--- src/rtl/spi_apb_master_if.sv ---
// APB bus between the SPI bridge (master) and the GPIO expander register block (slave).
interface spi_apb_master_if #(
  parameter int ADDR_WIDTH = 3
);
  logic                  psel;
  logic                  penable;
  logic                  pwrite;
  logic [ADDR_WIDTH-1:0] paddr;
  logic [7:0]            pwdata;
  logic [7:0]            prdata;
  logic                  pready;

  modport master (
    output psel, penable, pwrite, paddr, pwdata,
    input  prdata, pready
  );

  modport slave (
    input  psel, penable, pwrite, paddr, pwdata,
    output prdata, pready
  );
endinterface

--- src/rtl/spi_apb_master.sv ---
// SPI mode-0 slave to APB master bridge: each 16-bit frame becomes one APB read or write.
// Define SPI_APB_TIMEOUT_EN to abandon ACCESS after TIMEOUT_CYCLES without pready.
module spi_apb_master #(
  parameter int         ADDR_WIDTH     = 3,
  parameter int         TIMEOUT_CYCLES = 16,
  parameter logic [7:0] ERR_BYTE       = 8'hFF
) (
  input  logic pclk,
  input  logic presetn,
  input  logic sclk,
  input  logic cs_n,
  input  logic mosi,
  output logic miso,
  output logic busy,
  output logic err,
  output logic frame_done,
  spi_apb_master_if.master apb
);

  // state     | meaning
  // IDLE      | waiting for cs_n fall
  // CMD       | shifting command byte
  // RD_SETUP  | APB read, setup phase
  // RD_ACCESS | APB read, waiting for pready
  // DATA      | shifting second byte
  // WR_SETUP  | APB write, setup phase
  // WR_ACCESS | APB write, waiting for pready
  // WAIT_CS   | frame complete, waiting for cs_n rise
  typedef enum logic [2:0] {
    IDLE, CMD, RD_SETUP, RD_ACCESS, DATA, WR_SETUP, WR_ACCESS, WAIT_CS
  } state_t;

  if (TIMEOUT_CYCLES < 1) begin : g_bad_timeout
    $error("spi_apb_master: TIMEOUT_CYCLES must be at least 1");
  end
  if (ADDR_WIDTH < 1 || ADDR_WIDTH > 7) begin : g_bad_addr
    $error("spi_apb_master: ADDR_WIDTH must be 1..7");
  end

  state_t      state;
  logic [1:0]  sclk_q, cs_q, mosi_q;
  logic        sclk_d, cs_d;
  logic        sclk_rise, sclk_fall, cs_rise, cs_fall, mosi_s;
  logic [4:0]  bit_cnt;
  logic [7:0]  rx_shift, tx_shift;
  logic        rd_frame, abort;
  logic        in_frame, tmo_hit, acc_end;
  logic [7:0]  rd_data;

  // cs_n synchroniser resets high so leaving reset never looks like a frame start
  always_ff @(posedge pclk or negedge presetn) begin
    if (!presetn) begin
      sclk_q <= 2'b00;
      cs_q   <= 2'b11;
      mosi_q <= 2'b00;
      sclk_d <= 1'b0;
      cs_d   <= 1'b1;
    end else begin
      sclk_q <= {sclk_q[0], sclk};
      cs_q   <= {cs_q[0], cs_n};
      mosi_q <= {mosi_q[0], mosi};
      sclk_d <= sclk_q[1];
      cs_d   <= cs_q[1];
    end
  end

  assign sclk_rise = sclk_q[1] & ~sclk_d;
  assign sclk_fall = ~sclk_q[1] & sclk_d;
  assign cs_fall   = ~cs_q[1] & cs_d;
  assign cs_rise   = cs_q[1] & ~cs_d;
  assign mosi_s    = mosi_q[1];

  assign in_frame = (state == CMD) || (state == RD_SETUP) ||
                    (state == RD_ACCESS) || (state == DATA);

`ifdef SPI_APB_TIMEOUT_EN
  localparam int TMO_W = (TIMEOUT_CYCLES > 1) ? $clog2(TIMEOUT_CYCLES) : 1;
  logic [TMO_W-1:0] tmo_cnt;

  always_ff @(posedge pclk or negedge presetn) begin
    if (!presetn) begin
      tmo_cnt <= '0;
    end else if (state == RD_SETUP || state == WR_SETUP) begin
      tmo_cnt <= TMO_W'(TIMEOUT_CYCLES - 1);
    end else if ((state == RD_ACCESS || state == WR_ACCESS) && tmo_cnt != '0) begin
      tmo_cnt <= tmo_cnt - TMO_W'(1);
    end
  end

  assign tmo_hit = (tmo_cnt == '0) && !apb.pready;
`else
  assign tmo_hit = 1'b0;
`endif

  assign acc_end = apb.pready || tmo_hit;
  assign rd_data = tmo_hit ? ERR_BYTE : apb.prdata;
  assign miso    = rd_frame & tx_shift[7];

  always_ff @(posedge pclk or negedge presetn) begin
    if (!presetn) begin
      state       <= IDLE;
      bit_cnt     <= '0;
      rx_shift    <= '0;
      tx_shift    <= '0;
      rd_frame    <= 1'b0;
      abort       <= 1'b0;
      busy        <= 1'b0;
      err         <= 1'b0;
      frame_done  <= 1'b0;
      apb.psel    <= 1'b0;
      apb.penable <= 1'b0;
      apb.pwrite  <= 1'b0;
      apb.paddr   <= '0;
      apb.pwdata  <= '0;
    end else begin
      frame_done <= 1'b0;

      if (sclk_rise && in_frame && bit_cnt != 5'd16) begin
        rx_shift <= {rx_shift[6:0], mosi_s};
        bit_cnt  <= bit_cnt + 5'd1;
        // host is about to sample byte1 bit 7 before read data arrived
        if (bit_cnt == 5'd8 && (state == RD_SETUP || state == RD_ACCESS))
          err <= 1'b1;
      end

      if (sclk_fall && rd_frame && bit_cnt >= 5'd9 && bit_cnt <= 5'd15)
        tx_shift <= {tx_shift[6:0], 1'b0};

      case (state)
        IDLE: begin
          if (cs_fall) begin
            state    <= CMD;
            bit_cnt  <= '0;
            rx_shift <= '0;
            tx_shift <= '0;
            rd_frame <= 1'b0;
            abort    <= 1'b0;
            err      <= 1'b0;
            busy     <= 1'b1;
          end
        end
        CMD: begin
          if (cs_rise) begin
            state <= IDLE;
            busy  <= 1'b0;
          end else if (bit_cnt == 5'd8) begin
            apb.paddr <= rx_shift[ADDR_WIDTH-1:0];
            if (rx_shift[7]) begin
              state <= DATA;
            end else begin
              state      <= RD_SETUP;
              rd_frame   <= 1'b1;
              apb.psel   <= 1'b1;
              apb.pwrite <= 1'b0;
            end
          end
        end
        RD_SETUP: begin
          if (cs_rise) abort <= 1'b1;
          apb.penable <= 1'b1;
          state       <= RD_ACCESS;
        end
        RD_ACCESS: begin
          if (cs_rise) abort <= 1'b1;
          if (acc_end) begin
            apb.psel    <= 1'b0;
            apb.penable <= 1'b0;
            tx_shift    <= rd_data;
            if (tmo_hit) err <= 1'b1;
            if (abort || cs_rise) begin
              state    <= IDLE;
              busy     <= 1'b0;
              rd_frame <= 1'b0;
            end else begin
              state <= DATA;
            end
          end
        end
        DATA: begin
          if (cs_rise) begin
            state    <= IDLE;
            busy     <= 1'b0;
            rd_frame <= 1'b0;
          end else if (bit_cnt == 5'd16) begin
            if (rd_frame) begin
              state      <= WAIT_CS;
              rd_frame   <= 1'b0;
              frame_done <= 1'b1;
            end else begin
              state      <= WR_SETUP;
              apb.psel   <= 1'b1;
              apb.pwrite <= 1'b1;
              apb.pwdata <= rx_shift;
            end
          end
        end
        WR_SETUP: begin
          if (cs_rise) abort <= 1'b1;
          apb.penable <= 1'b1;
          state       <= WR_ACCESS;
        end
        WR_ACCESS: begin
          if (cs_rise) abort <= 1'b1;
          if (acc_end) begin
            apb.psel    <= 1'b0;
            apb.penable <= 1'b0;
            if (tmo_hit) err <= 1'b1;
            if (abort || cs_rise) begin
              state <= IDLE;
              busy  <= 1'b0;
            end else begin
              state      <= WAIT_CS;
              frame_done <= 1'b1;
            end
          end
        end
        WAIT_CS: begin
          if (cs_rise) begin
            state <= IDLE;
            busy  <= 1'b0;
          end
        end
        default: begin
          state <= IDLE;
          busy  <= 1'b0;
        end
      endcase
    end
  end

endmodule

--- src/flat_wrapper.sv ---
// flat-port wrapper written by rule: the top's interface ports become plain ports
module spi_apb_master_flat 
#(
  parameter int         ADDR_WIDTH     = 3,
  parameter int         TIMEOUT_CYCLES = 16,
  parameter logic [7:0] ERR_BYTE       = 8'hFF
)
  (pclk, presetn, sclk, cs_n, mosi, miso, busy, err, frame_done, apb_psel, apb_penable, apb_pwrite, apb_paddr, apb_pwdata, apb_prdata, apb_pready);
  spi_apb_master_if #(.ADDR_WIDTH(ADDR_WIDTH)) apb_i ();
  input  logic pclk;
  input  logic presetn;
  input  logic sclk;
  input  logic cs_n;
  input  logic mosi;
  output logic miso;
  output logic busy;
  output logic err;
  output logic frame_done;
  output wire logic [$bits(apb_i.psel)-1:0] apb_psel;
  output wire logic [$bits(apb_i.penable)-1:0] apb_penable;
  output wire logic [$bits(apb_i.pwrite)-1:0] apb_pwrite;
  output wire logic [$bits(apb_i.paddr)-1:0] apb_paddr;
  output wire logic [$bits(apb_i.pwdata)-1:0] apb_pwdata;
  input wire logic [$bits(apb_i.prdata)-1:0] apb_prdata;
  input wire logic [$bits(apb_i.pready)-1:0] apb_pready;
  assign apb_psel = apb_i.psel;
  assign apb_penable = apb_i.penable;
  assign apb_pwrite = apb_i.pwrite;
  assign apb_paddr = apb_i.paddr;
  assign apb_pwdata = apb_i.pwdata;
  assign apb_i.prdata = apb_prdata;
  assign apb_i.pready = apb_pready;
  spi_apb_master #(.ADDR_WIDTH(ADDR_WIDTH), .TIMEOUT_CYCLES(TIMEOUT_CYCLES), .ERR_BYTE(ERR_BYTE)) u_core (.pclk(pclk), .presetn(presetn), .sclk(sclk), .cs_n(cs_n), .mosi(mosi), .miso(miso), .busy(busy), .err(err), .frame_done(frame_done), .apb(apb_i));
endmodule
--- config.mk ---
export PLATFORM = asap7
export DESIGN_NAME = spi_apb_master_flat
export DESIGN_NICKNAME = d
export VERILOG_FILES = /design/src/rtl/spi_apb_master_if.sv /design/src/rtl/spi_apb_master.sv /design/src/flat_wrapper.sv
export SDC_FILE = /design/constraint.sdc
export NUM_CORES = 1
export LEC_CHECK = 0
export BUFFER_PORTS_ARGS = -buffer_cell BUFx2_ASAP7_75t_R
export CORE_ASPECT_RATIO = 1.4
export CORE_MARGIN = 1
export CORE_UTILIZATION = 38
export CORNER = WC
export DETAILED_ROUTE_END_ITERATION = 10
export GPL_TIMING_DRIVEN = 0
export HOLD_SLACK_MARGIN = 12.0
export PLACE_DENSITY = 0.65
export SYNTH_ARGS = -nofsm -noshare
export SYNTH_HDL_FRONTEND = slang
export SYNTH_SLANG_ARGS = --single-unit
--- constraint.sdc ---
# times in ps, capacitances in fF
create_clock -name pclk -period 430 [get_ports pclk]
set_input_delay 21.5 -clock pclk [delete_from_list [all_inputs] [get_ports pclk]]
set_output_delay 21.5 -clock pclk [all_outputs]
set_load 2 [all_outputs]
; Word level (Yosys, flattened, before mapping)
; Index checks and enable logic that the tools add are counted.
[op_classes]
addsub = 1
magnitude_cmp = 2
eq_ne = 27
muxes = 57
bitwise = 11
n_reduce_logical = 31
[ops]
columns = cell, count
row1 = $mux W8, 6
row2 = $mux W3, 11
row3 = $mux W1, 27
row4 = $pmux W3 S8, 1
row5 = $ne A2 B2 Y1 const B, 9
row6 = $pmux W8 S2, 1
row7 = $reduce_and A8 Y1, 2
row8 = $mux W5, 3
row9 = $eq A3 B3 Y1 const B, 4
row10 = $ne A2 B1 Y1 const B, 6
row11 = $pmux W1 S2, 4
row12 = $reduce_and A7 Y1, 1
row13 = $eq A3 B2 Y1 const B, 2
row14 = $logic_and A1 B1 Y1, 6
row15 = $ne A3 B2 Y1 const B, 2
row16 = $not A1 Y1, 6
row17 = $pmux W1 S3, 2
row18 = $reduce_and A3 Y1, 2
row19 = $reduce_and A6 Y1, 1
row20 = $reduce_bool A2 Y1, 3
row21 = $reduce_bool A3 Y1, 2
row22 = $add A5 B1 Y5 const B, 1
row23 = $and A1 B1 Y1, 5
row24 = $eq A5 B4 Y1 const B, 1
row25 = other kinds (16), 21
[totals]
regBits = 51
out_inout_bits = 18
elab_cells = 148

; Logic depth before layout (Yosys ltp)
; Gate-level depths: netlist (run 1).
[depth]
word_depth = 9
depth_mapped = 8
ltp_nobuf = 5

; Least setup slack after synthesis (run 1)
; Ideal clock, no wire load.
[synth_timing]
path_kind = reg-to-reg
startpoint = register u_core.bit_cnt[0]
endpoint = register u_core.rx_shift[7]
setup_ps = 33.3
arrival_time_ps = 378.3
required_time_ps = 396.7
setup_slack_ps = 18.4
stages_incl_launch_ff = 8
path_buffers = 2
period_less_slack_ps = 411.6
path_cell_list = DFFASRHQNx1 -> AND3x2 -> AND3x4 -> OR3x2 -> BUFx6f -> NAND2x1 -> OA211x2 -> BUFx2
[synth_between]
elab_chain_cells = 5
[synth_lines]
columns = element, line_no
row1 = start: declaration, spi_apb_master.sv:44  ; logic [4:0] bit_cnt;
row2 = start signal: assignment, spi_apb_master.sv:120  ; bit_cnt <= bit_cnt + 5'd1;
row3 = $ne A5 B5 Y1 (*), spi_apb_master.sv:118  ; if (sclk_rise && in_frame && bit_cnt != 5'd16) begin
row4 = $logic_and A1 B1 Y1 (*), spi_apb_master.sv:118
row5 = $mux W8 (*), spi_apb_master.sv:118
row6 = $mux W8, spi_apb_master.sv:131  ; if (cs_fall) begin
row7 = $mux W8 (*), spi_apb_master.sv:129  ; case (state)
row8 = end signal: assignment, spi_apb_master.sv:119  ; rx_shift <= {rx_shift[6:0], mosi_s};
row9 = end: declaration, spi_apb_master.sv:45  ; logic [7:0] rx_shift, tx_shift;
; Every way passes the cells marked *; elsewhere a longest branch is shown, timed or not.
; A chain may end at the register's enable or synchronous reset.

; Final worst setup path (run 1)
[layout_timing]
startpoint = register u_core.bit_cnt[2]
endpoint = register u_core.rx_shift[3]
; The elaborated chain is that of the path after synthesis.

==> flow_metrics.py, run 1 <==
metrics = {
    "timing": {
        "fin_crit_ps": 416,
        "whs_ps": 17.0,
        "slew_headroom_pct": 67.3,
        "max_slew.worst_pin.slew_ps": 105,
        "fin_ws_ps": 14.0,
        "clock.fmax_ghz": 2.40,
        "timing.setup.tns_ps": 0,
        "final_max_slew_viol_count": 0,
        "rsz0062_at_grt": "false",
        "min_period_over_period_pct": 96.7,
        "clock_skew_ps": 7.01,
        "finalSetupViolations": 0,
        "hold_viol_final": 0,
    },
    "placed_design": {
        "pre_cts_ws_ps": -17.9,
        "gp_congestion": 0.591,
        "dp_hpwl_um": 558,
        "dp_cells": 458,
        "port_buffers": 31,
    },
    "grt": {
        "grt_pass1_vias": 2862,
        "grt_pass1_wl_um": 1280,
        "grt.total_usage_pct": 6.18,
        "globalRouteOverflowTotal": 0,
        "grt_max_degree": 22,
    },
    "clock_network": {
        "cts_sinks": 51,
        "ctsLongestPathBuffers": 2,
        "cts_buffers": 5,
        "cts_tree": "done",
        "cts.clk_slew.worst_paths_ps": 40,
        "cts_root_buf": "BUFx4",
        "clk_latency_ps": 85,
        "htreeDepth": 2,
    },
    "final_layout": {
        "areaGrowthSynthToFinish_pct": 25.2,
        "final_cells": 494,
        "n_antenna_cell": 0,
        "nets": 418,
        "drive_gt1_share_pct": 40.6,
        "num-fill-cells": 581,
    },
    "logic_synthesis": {
        "synth_cell_types": 41,
        "synth.avg_cell_area_um2": 0.146,
        "syn_area_um2": 41.7,
        "synthFlopType": "DFFASRHQNx1",
        "syn_inst": 285,
        "synth-seq-cells": 51,
        "ys_async_sr_fraction_pct": 100,
        "ys_seq_area_share_pct": 46.4,
        "yosys_warnings": 1,
    },
    "drt": {
        "num_vias": 2897,
        "totalWireLength_um": 758,
        "viasPerCell": 5.86,
        "wl_per_cell_um": 1.53,
        "drtAntennaViolNets": 0,
        "drc": 0,
        "drt_iter0_markers": 105,
        "dr.pass1.iters": 4,
    },
    "pwr": {
        "swShare_pct": 37.5,
        "p_clk_share_pct": 10.8,
        "power.density_nw_per_um2": 9310,
        "p_switching_uw": 182,
        "ir_drop_v": 0.00311,
        "p_total_uw": 486,
        "pwr-share-comb_pct": 55.5,
        "p_int_uw": 303,
        "sequentialPowerShare_pct": 33.7,
        "power.leakage_uw": 0.539,
    },
    "critical_path": {
        "critPathMaxFanout": 10,
        "crit_chain": "AND3x2, AND3x4, OR3x2, BUFx6f, NAND2x1, OA211x2, BUFx2",
        "arrival_ps": 475,
        "cp_data_required_time_ps": 489,
        "critPathSlowestCell": "DFFASRHQNx1",
        "start_kind": "flop",
        "endpoint_kind": "flop",
        "max_stage_delay_ps": 110,
        "path_class": "reg2reg",
    },
    "die": {
        "die_w_um": 10.9,
        "pin_count": 32,
        "rows": 45,
        "dieHeight_um": 14.4,
        "core-area_um2": 107,
        "dieArea_um2": 156,
        "start_util_pct": 39.0,
    },
    "job": {
        "max_cap_violations": 0,
    },
    "outcome": {
        "status": "completed",
    },
    "hold_path": {
        "hold_path.class": "in2reg",
    },
}
-- synthesized netlist by cell type, types with 2 or more instances --
library cell | number | area [um2]
OR5x1 | 2 | 0.233
NAND2x2 | 2 | 0.292
NOR2x1 | 7 | 0.612
OR3x1 | 4 | 0.350
XNOR2x1 | 3 | 0.525
NAND2x1 | 29 | 2.54
AND2x2 | 7 | 0.612
BUFx6f | 5 | 0.729
OR4x1 | 2 | 0.204
AND4x1 | 2 | 0.204
AO21x1 | 15 | 1.31
AO32x1 | 8 | 0.933
AND5x1 | 2 | 0.233
OR2x2 | 11 | 0.962
OA21x2 | 18 | 1.84
AND3x2 | 2 | 0.204
AOI21x1 | 5 | 0.583
OA211x2 | 10 | 1.17
AO211x2 | 2 | 0.467
BUFx3 | 10 | 0.875
BUFx12f | 2 | 0.525
DFFASRHQNx1 | 51 | 19.3
INVx1 | 40 | 1.75
AND3x4 | 3 | 0.612
OAI21x1 | 13 | 1.52
BUFx2 | 11 | 0.802
AND3x1 | 5 | 0.437
-- state kept, by name, indices dropped and copies added (netlist names), 2 cells and up --
signal,cells
u_core.apb.paddr,3
u_core.apb.pwdata,8
u_core.bit_cnt,5
u_core.cs_q,2
u_core.mosi_q,2
u_core.rx_shift,8
u_core.sclk_q,2
u_core.state,3
u_core.tx_shift,8
-- cell usage in the layout, fill, tap and decap left out, types with 2 or more instances in the layout --
| cell | netlist | final |
|---|---|---|
| AO211x2 | 2 | 2 |
| NOR2x1 | 7 | 6 |
| XNOR2x1 | 3 | 3 |
| AND5x1 | 2 | 2 |
| AO32x1 | 8 | 8 |
| OA211x2 | 10 | 10 |
| AOI21x1 | 5 | 5 |
| BUFx12f | 2 | 4 |
| AND2x2 | 7 | 7 |
| NAND2x2 | 2 | 2 |
| BUFx4 | 0 | 5 |
| AND3x1 | 5 | 5 |
| TIEHIx1 | 1 | 51 |
| AO21x1 | 15 | 15 |
| BUFx6f | 5 | 6 |
| BUFx2 | 11 | 70 |
| INVx1 | 40 | 40 |
| OR3x1 | 4 | 4 |
| OR5x1 | 2 | 2 |
| BUFx3 | 10 | 11 |
| OR4x1 | 2 | 2 |
| NAND2x1 | 29 | 29 |
| OA21x2 | 18 | 18 |
| OAI21x1 | 13 | 13 |
| AND3x2 | 2 | 2 |
| AND3x4 | 3 | 3 |
| AND4x1 | 2 | 2 |
| DFFASRHQNx1 | 51 | 51 |
| OR2x2 | 11 | 11 |
-- critical path: cells and delay by family, from the launching register on --
| kind | cells | cell delay, ps |
|---|---|---|
| flip-flops | 1 | 110 |
| AO/OA/AOI/OAI | 1 | 42 |
| buffers and inverters | 2 | 65 |
| AND/OR/NAND/NOR | 4 | 171 |
-- metrics by stage --
step | cell area (um2) | utilization (%)
floorplan | 43.9 | -
global placement | 48.8 | 45.6
detailed placement | 49.3 | 46.1
CTS | 52.1 | 48.7
global route | 52.2 | 48.8
finish | 52.2 | 48.8
-- layout make-up --
type | count | area (um2) | share of cell area [%]
plain buffers | 30 | 3.16 | 6.06
inverters | 41 | 1.85 | 3.55
clock buffers | 6 | 0.583 | 1.12
repair buffers | 62 | 4.99 | 9.55
flip-flops and latches | 51 | 19.3 | 37.0
clock inverters | 1 | 0.0729 | 0.140
tie cells | 51 | 2.23 | 4.27
well taps | 90 | 2.62 | 5.03
multi-input cells | 162 | 17.4 | 33.3
-- layer usage --
metal	share of wire, %	track usage (%)	up-vias	wire, um
M1	-	-	1117	-
M6	0	0	0	0
M2	37	12.3	1633	283
M7	0	0	-	0
M5	3.8	2.24	0	29
M3	54	13.8	113	410
M4	4.6	1.46	34	35
-- power groups by stage --
stage / clock network [uW] / logic [uW] / registers, uW
after floorplan: 0 / 223 / 168
after global routing: 57.0 / 283 / 166
after detailed placement: 0 / 253 / 173
after global placement: 0 / 250 / 172
after CTS: 54.5 / 268 / 165
final: 52.3 / 270 / 164
-- logic make-up (layout without fill, tap and decap cells) --
| kind of cell | count (synthesis) | in the layout | synth area share, % |
|---|---|---|---|
| xor gates and xnor gates | 4 | 4 | 1.64 |
| AOI/OAI and AO/OA | 76 | 76 | 20.7 |
| other | 1 | 51 | 0.105 |
| buffers and inverters | 71 | 140 | 12.0 |
| DFF | 51 | 51 | 46.4 |
| and+or+nand+nor | 81 | 81 | 18.8 |
| adders and majority gates | 1 | 1 | 0.315 |
-- what timing repair did --
item,in CTS,in global routing
hold buffers,25,0
resized for setup,0,1
endpoints found under the setup margin,21,25
endpoints found under the hold margin,41,0
setup buffers,3,1
gates cloned,0,0
-- path summary, 6_finish.rpt --
path                                        startpoint                               to  slack, ps  depth (start not counted)
max in group asynchronous                      presetn         u_core.cs_q[0]$_DFF_PN1_        254                          7
max reg2reg                u_core.bit_cnt[2]$_DFF_PN0_     u_core.rx_shift[3]$_DFF_PN0_         14                          7
min reg2reg                   u_core.cs_q[0]$_DFF_PN1_         u_core.cs_q[1]$_DFF_PN1_         60                          1
min in group asynchronous                      presetn  u_core.apb.paddr[1]$_DFFE_PN0P_         28                          5
max                        u_core.bit_cnt[2]$_DFF_PN0_     u_core.rx_shift[3]$_DFF_PN0_         14                          7
min                                      apb_prdata[5]     u_core.tx_shift[5]$_DFF_PN0_         17                          4
No activity file was read; power rests on OpenSTA's default activity.
==> run 2: changes to the inputs <==
--- a/config.mk
+++ b/config.mk
@@ -11,7 +11,6 @@
 export CORE_UTILIZATION = 38
 export CORNER = WC
 export DETAILED_ROUTE_END_ITERATION = 10
-export GPL_TIMING_DRIVEN = 0
 export HOLD_SLACK_MARGIN = 12.0
 export PLACE_DENSITY = 0.65
 export SYNTH_ARGS = -nofsm -noshare
==> run 2 against run 1 <==
Net effect: clock power grew 22%; first-iteration DRC count increased by 1.9%; critical endpoint is now u_core.state[2]$_DFFE_PN0P_; highest routed layer unchanged; utilization is 0.93 points lower; non-clock buffer count is 2 lower; fmax shrank 0.78%; register-to-register slack got worse by 3 ps; worst hold slack better by 2.3 ps; flip-flop and latch count did not move; via count is 0.41% higher; final area fell by 1.9%.
==> flow_metrics.py, run 2 (synthesis gave the netlist of run 1 again) <==
metrics = {
    "outcome": {
        "status": "completed",
    },
    "drt": {
        "dr.pass1.iters": 4,
        "viasPerCell": 5.90,
        "drt_iter0_markers": 107,
        "num_vias": 2909,
        "totalWireLength_um": 756,
        "drtAntennaViolNets": 0,
        "wl_per_cell_um": 1.53,
        "drc": 0,
    },
    "die": {
        "start_util_pct": 39.0,
        "rows": 45,
        "dieHeight_um": 14.4,
        "pin_count": 32,
        "dieArea_um2": 156,
        "core-area_um2": 107,
        "die_w_um": 10.9,
    },
    "timing": {
        "timing.setup.tns_ps": 0,
        "rsz0062_at_grt": "false",
        "clock.fmax_ghz": 2.39,
        "final_max_slew_viol_count": 0,
        "hold_viol_final": 0,
        "slew_headroom_pct": 44.8,
        "max_slew.worst_pin.slew_ps": 176,
        "clock_skew_ps": 5.22,
        "finalSetupViolations": 0,
        "min_period_over_period_pct": 97.5,
        "fin_crit_ps": 419,
    },
    "pwr": {
        "power.density_nw_per_um2": 9240,
        "ir_drop_v": 0.00255,
        "p_total_uw": 473,
        "power.leakage_uw": 0.501,
    },
    "clock_network": {
        "cts_sinks": 51,
        "cts_tree": "done",
        "cts.clk_slew.worst_paths_ps": 41,
        "clk_latency_ps": 84,
        "cts_buffers": 5,
        "htreeDepth": 2,
        "cts_root_buf": "BUFx4",
        "ctsLongestPathBuffers": 2,
    },
    "grt": {
        "grt_max_degree": 27,
        "grt.total_usage_pct": 6.12,
        "grt_pass1_wl_um": 1270,
        "grt_pass1_vias": 2804,
        "globalRouteOverflowTotal": 0,
    },
    "placed_design": {
        "gp_congestion": 0.590,
        "dp_hpwl_um": 540,
        "dp_cells": 443,
        "port_buffers": 31,
    },
    "final_layout": {
        "final_common_cell": "BUFx2",
        "drive_gt1_share_pct": 40.7,
        "final_cells": 493,
        "seqCellArea_um2": 19.3,
        "reg.largest.list": "u_core.apb.pwdata: 8 flops, u_core.rx_shift: 8 flops, u_core.tx_shift: 8 flops",
        "nets": 416,
        "areaGrowthSynthToFinish_pct": 22.8,
        "final_cell_mix": "86 x BUFx2, 51 x DFFASRHQNx1, 51 x TIEHIx1, 40 x INVx1, 29 x NAND2x1",
        "n_antenna_cell": 0,
        "num-fill-cells": 584,
        "multiInputGateArea_um2": 17.4,
    },
    "hold_path": {
        "hold_path.class": "in2reg",
    },
    "critical_path": {
        "path_class": "reg2reg",
        "arrival_ps": 476,
        "start_kind": "flop",
        "cp_data_required_time_ps": 487,
        "endpoint_kind": "flop",
        "critPathMaxFanout": 13,
    },
    "job": {
        "max_cap_violations": 0,
    },
}
[run 2: report_power, final]
group	leakage [uW]	switching (uW)	internal, uW
Sequential	0.112	27.6	137
Clock	0.0158	33.2	30.5
Combinational	0.374	118	127
Total	0.501	179	294
[run 2: worst paths after layout]
check,from,endpoint,slack (ps),cells past startpoint
max reg2reg,u_core.state[0]$_DFFE_PN0P_,u_core.state[2]$_DFFE_PN0P_,11,6
max in group asynchronous,presetn,u_core.sclk_q[1]$_DFF_PN0_,321,5
min reg2reg,u_core.cs_q[0]$_DFF_PN1_,u_core.cs_q[1]$_DFF_PN1_,67,1
min,apb_prdata[6],u_core.tx_shift[6]$_DFF_PN0_,19,4
max,u_core.state[0]$_DFFE_PN0P_,u_core.state[2]$_DFFE_PN0P_,11,6
min in group asynchronous,presetn,u_core.cs_d$_DFF_PN1_,23,5
[run 2: routing by layer]
layer | vias to the layer above | wire length (um) | global-route usage, % | part of all wire (%)
M1 | 1113 | - | - | -
M2 | 1641 | 265 | 12.1 | 35
M3 | 121 | 420 | 13.6 | 56
M4 | 34 | 38 | 1.44 | 5.0
M5 | 0 | 32 | 2.40 | 4.2
M6 | 0 | 0 | 0 | 0
M7 | - | 0 | 0 | 0
[run 2: repair_timing]
action                                  in CTS  in global routing
hold buffers                                40                  1
resized for setup                            0                  2
endpoints found under the setup margin       0                  6
endpoints found under the hold margin       41                  1
setup buffers                                0                  1
[run 2: layout make-up]
class,instances,share of cell area [%]
inverter,41,3.62
tie,51,4.36
tap,90,5.12
multi-input combinational,162,33.9
timing repair buffer,90,13.4
clock buffer,8,1.82
sequential,51,37.7
[run 2: worst max-delay path, cell delays in order, from the launching register on]
cell and delay, ps:
DFFASRHQNx1 100, BUFx6f 45, XNOR2x1 41, OR3x1 54, OA211x2 72, NAND2x2 28
OA31x2 48
[run 2: stage by stage]
stage	util [%]	hold slack (ps)	cell area, um2	worst slack, ps
after floorplan	-	-21.3	43.9	18.4
after global placement	44.1	28.2	47.2	18.7
after detailed placement	44.1	28.4	47.2	20.3
after CTS	47.7	13.8	51.0	5.44
after global routing	47.9	17.7	51.2	3.02
final	47.9	19.3	51.2	10.7
==> run 3: changes to the inputs <==
--- a/config.mk
+++ b/config.mk
@@ -6,13 +6,15 @@
 export NUM_CORES = 1
 export LEC_CHECK = 0
 export BUFFER_PORTS_ARGS = -buffer_cell BUFx2_ASAP7_75t_R
+export CELL_PAD_IN_SITES_DETAIL_PLACEMENT = 0
+export CELL_PAD_IN_SITES_GLOBAL_PLACEMENT = 2
 export CORE_ASPECT_RATIO = 1.4
 export CORE_MARGIN = 1
 export CORE_UTILIZATION = 38
 export CORNER = WC
 export DETAILED_ROUTE_END_ITERATION = 10
 export HOLD_SLACK_MARGIN = 12.0
-export PLACE_DENSITY = 0.65
+export PLACE_DENSITY = 0.85
 export SYNTH_ARGS = -nofsm -noshare
 export SYNTH_HDL_FRONTEND = slang
 export SYNTH_SLANG_ARGS = --single-unit
==> run 3 against run 2 <==
Net effect: clock-buffer cell count is the same; final area is 0.97% lower; fmax grew 1.1%; via count down 1.5%; final cell count down 1.2%; power shrank 1.3%; highest routed layer unchanged.
==> flow_metrics.py, run 3 (synthesis gave the netlist of run 1 again) <==
metrics = {
    "critical_path": {
        "r2r.worst_path.cells": 6,
        "rr_startpoint": "u_core.state[2]$_DFFE_PN0P_",
        "r2r_end": "u_core.state[2]$_DFFE_PN0P_",
        "start_kind": "flop",
        "startpoint": "u_core.state[2]$_DFFE_PN0P_",
        "endpoint_kind": "flop",
        "crit_end": "u_core.state[2]$_DFFE_PN0P_",
        "cp_data_required_time_ps": 491,
        "path_class": "reg2reg",
        "critPathMaxFanout": 10,
        "r2r_slack_ps": 15,
        "arrival_ps": 476,
    },
    "clock_network": {
        "cts.clk_slew.worst_paths_ps": 40,
        "htreeDepth": 2,
        "cts_buffers": 5,
        "cts_tree": "done",
        "clk_latency_ps": 83,
        "cts_root_buf": "BUFx4",
        "ctsLongestPathBuffers": 2,
        "cts_sinks": 51,
    },
    "final_layout": {
        "final_cell_mix": "79 x BUFx2, 51 x DFFASRHQNx1, 51 x TIEHIx1, 40 x INVx1, 29 x NAND2x1",
        "reg.largest.list": "u_core.apb.pwdata: 8 flops, u_core.rx_shift: 8 flops, u_core.tx_shift: 8 flops",
        "num-fill-cells": 570,
        "final_cell_area_um2": 50.7,
        "final_common_cell": "BUFx2",
        "post-route-util_pct": 47.4,
        "n_antenna_cell": 0,
        "areaGrowthSynthToFinish_pct": 21.6,
        "drive_gt1_share_pct": 39.5,
        "nets": 410,
    },
    "die": {
        "dieHeight_um": 14.4,
        "core-area_um2": 107,
        "dieArea_um2": 156,
        "die_w_um": 10.9,
        "pin_count": 32,
        "rows": 45,
        "start_util_pct": 39.0,
    },
    "drt": {
        "totalWireLength_um": 772,
        "drtAntennaViolNets": 0,
        "viasPerCell": 5.88,
        "drt_iter0_markers": 58,
        "wl_per_cell_um": 1.59,
        "dr.pass1.iters": 2,
        "num_vias": 2865,
        "drc": 0,
    },
    "pwr": {
        "ir_drop_v": 0.00266,
        "power.density_nw_per_um2": 9220,
        "power.leakage_uw": 0.493,
    },
    "job": {
        "max_cap_violations": 0,
    },
    "placed_design": {
        "placed_area_um2": 47.2,
        "port_buffers": 31,
        "pre_cts_ws_ps": 3.18,
        "dp_hpwl_um": 568,
        "gp_congestion": 0.584,
    },
    "timing": {
        "rsz0062_at_grt": "false",
        "clock.fmax_ghz": 2.41,
        "hold_viol_final": 0,
        "finalSetupViolations": 0,
        "min_period_over_period_pct": 96.4,
        "timing.setup.tns_ps": 0,
        "max_slew.worst_pin.slew_ps": 140,
        "clock_skew_ps": 4.60,
        "fin_ws_ps": 15.4,
        "fin_crit_ps": 415,
        "final_max_slew_viol_count": 0,
        "slew_headroom_pct": 56.3,
    },
    "grt": {
        "grt_pass1_vias": 2715,
        "grt.total_usage_pct": 6.24,
        "globalRouteOverflowTotal": 0,
        "grt_pass1_wl_um": 1270,
        "grt_max_degree": 21,
    },
    "hold_path": {
        "hold_path.class": "in2async",
    },
    "outcome": {
        "status": "completed",
    },
}
==> run 3: cell types whose count changed in the layout (fill, tap and decap cells not counted) <==
cell	previous run	this run
BUFx10	0	1
BUFx2	86	79
BUFx3	0	3
BUFx5	2	0
BUFx6f	3	4
BUFx8	2	0
OR5x1	1	2
OR5x2	2	1
==> run 3: critical path, stage by stage (launching register included) <==
cell and delay, ps:
DFFASRHQNx1 107, BUFx6f 45, XNOR2x1 38, OR3x1 54, OA211x2 73, NAND2x2 29
OA31x2 45
==> run 3: layout make-up <==
cell class	instances	area (um2)	area share, %
sequential	51	19.3	38.1
multi-input combinational	162	17.4	34.2
timing repair buffer	84	6.46	12.7
tap	90	2.62	5.17
tie	51	2.23	4.40
inverter	41	1.85	3.65
clock buffer	8	0.860	1.70
==> run 3: worst min path at each step <==
stage | endpoint | slack (ps)
final | u_core.sclk_q[1]$_DFF_PN0_ | 15
after global routing | u_core.tx_shift[0]$_DFF_PN0_ | 13
after CTS | u_core.tx_shift[0]$_DFF_PN0_ | 13
after detailed placement | u_core.mosi_q[0]$_DFF_PN0_ | 28
after global placement | u_core.mosi_q[0]$_DFF_PN0_ | 28
after floorplan | u_core.cs_d$_DFF_PN1_ | -21
==> run 3: power by group <==
part | switching (uW) | internal [uW]
registers | 29.0 | 137
logic | 116 | 124
clock network | 33.2 | 27.6
==> run 3: layer usage <==
| metal | routed length (um) | vias up | GRT usage, % |
|---|---|---|---|
| M1 | - | 1099 | - |
| M2 | 268 | 1605 | 12.6 |
| M3 | 432 | 131 | 13.8 |
| M4 | 41 | 30 | 1.49 |
| M5 | 30 | 0 | 2.32 |
| M6 | 0 | 0 | 0 |
| M7 | 0 | - | 0 |
==> run 3: per-stage QoR <==
step                      hold WS, ps  std cells  power (uW)
after floorplan                 -21.3        335         390
after global placement           28.3        444         400
after detailed placement         28.4        444         402
after CTS                        13.0        484         466
after global routing             12.7        487         486
final                            14.7        487         467
==> run 3: timing repair <==
item,CTS,global route
setup buffers,0,3
hold buffers,32,0
endpoints found under the hold margin,32,0
pin swaps,0,0
resized for setup,2,1
setup endpoints to repair,6,10
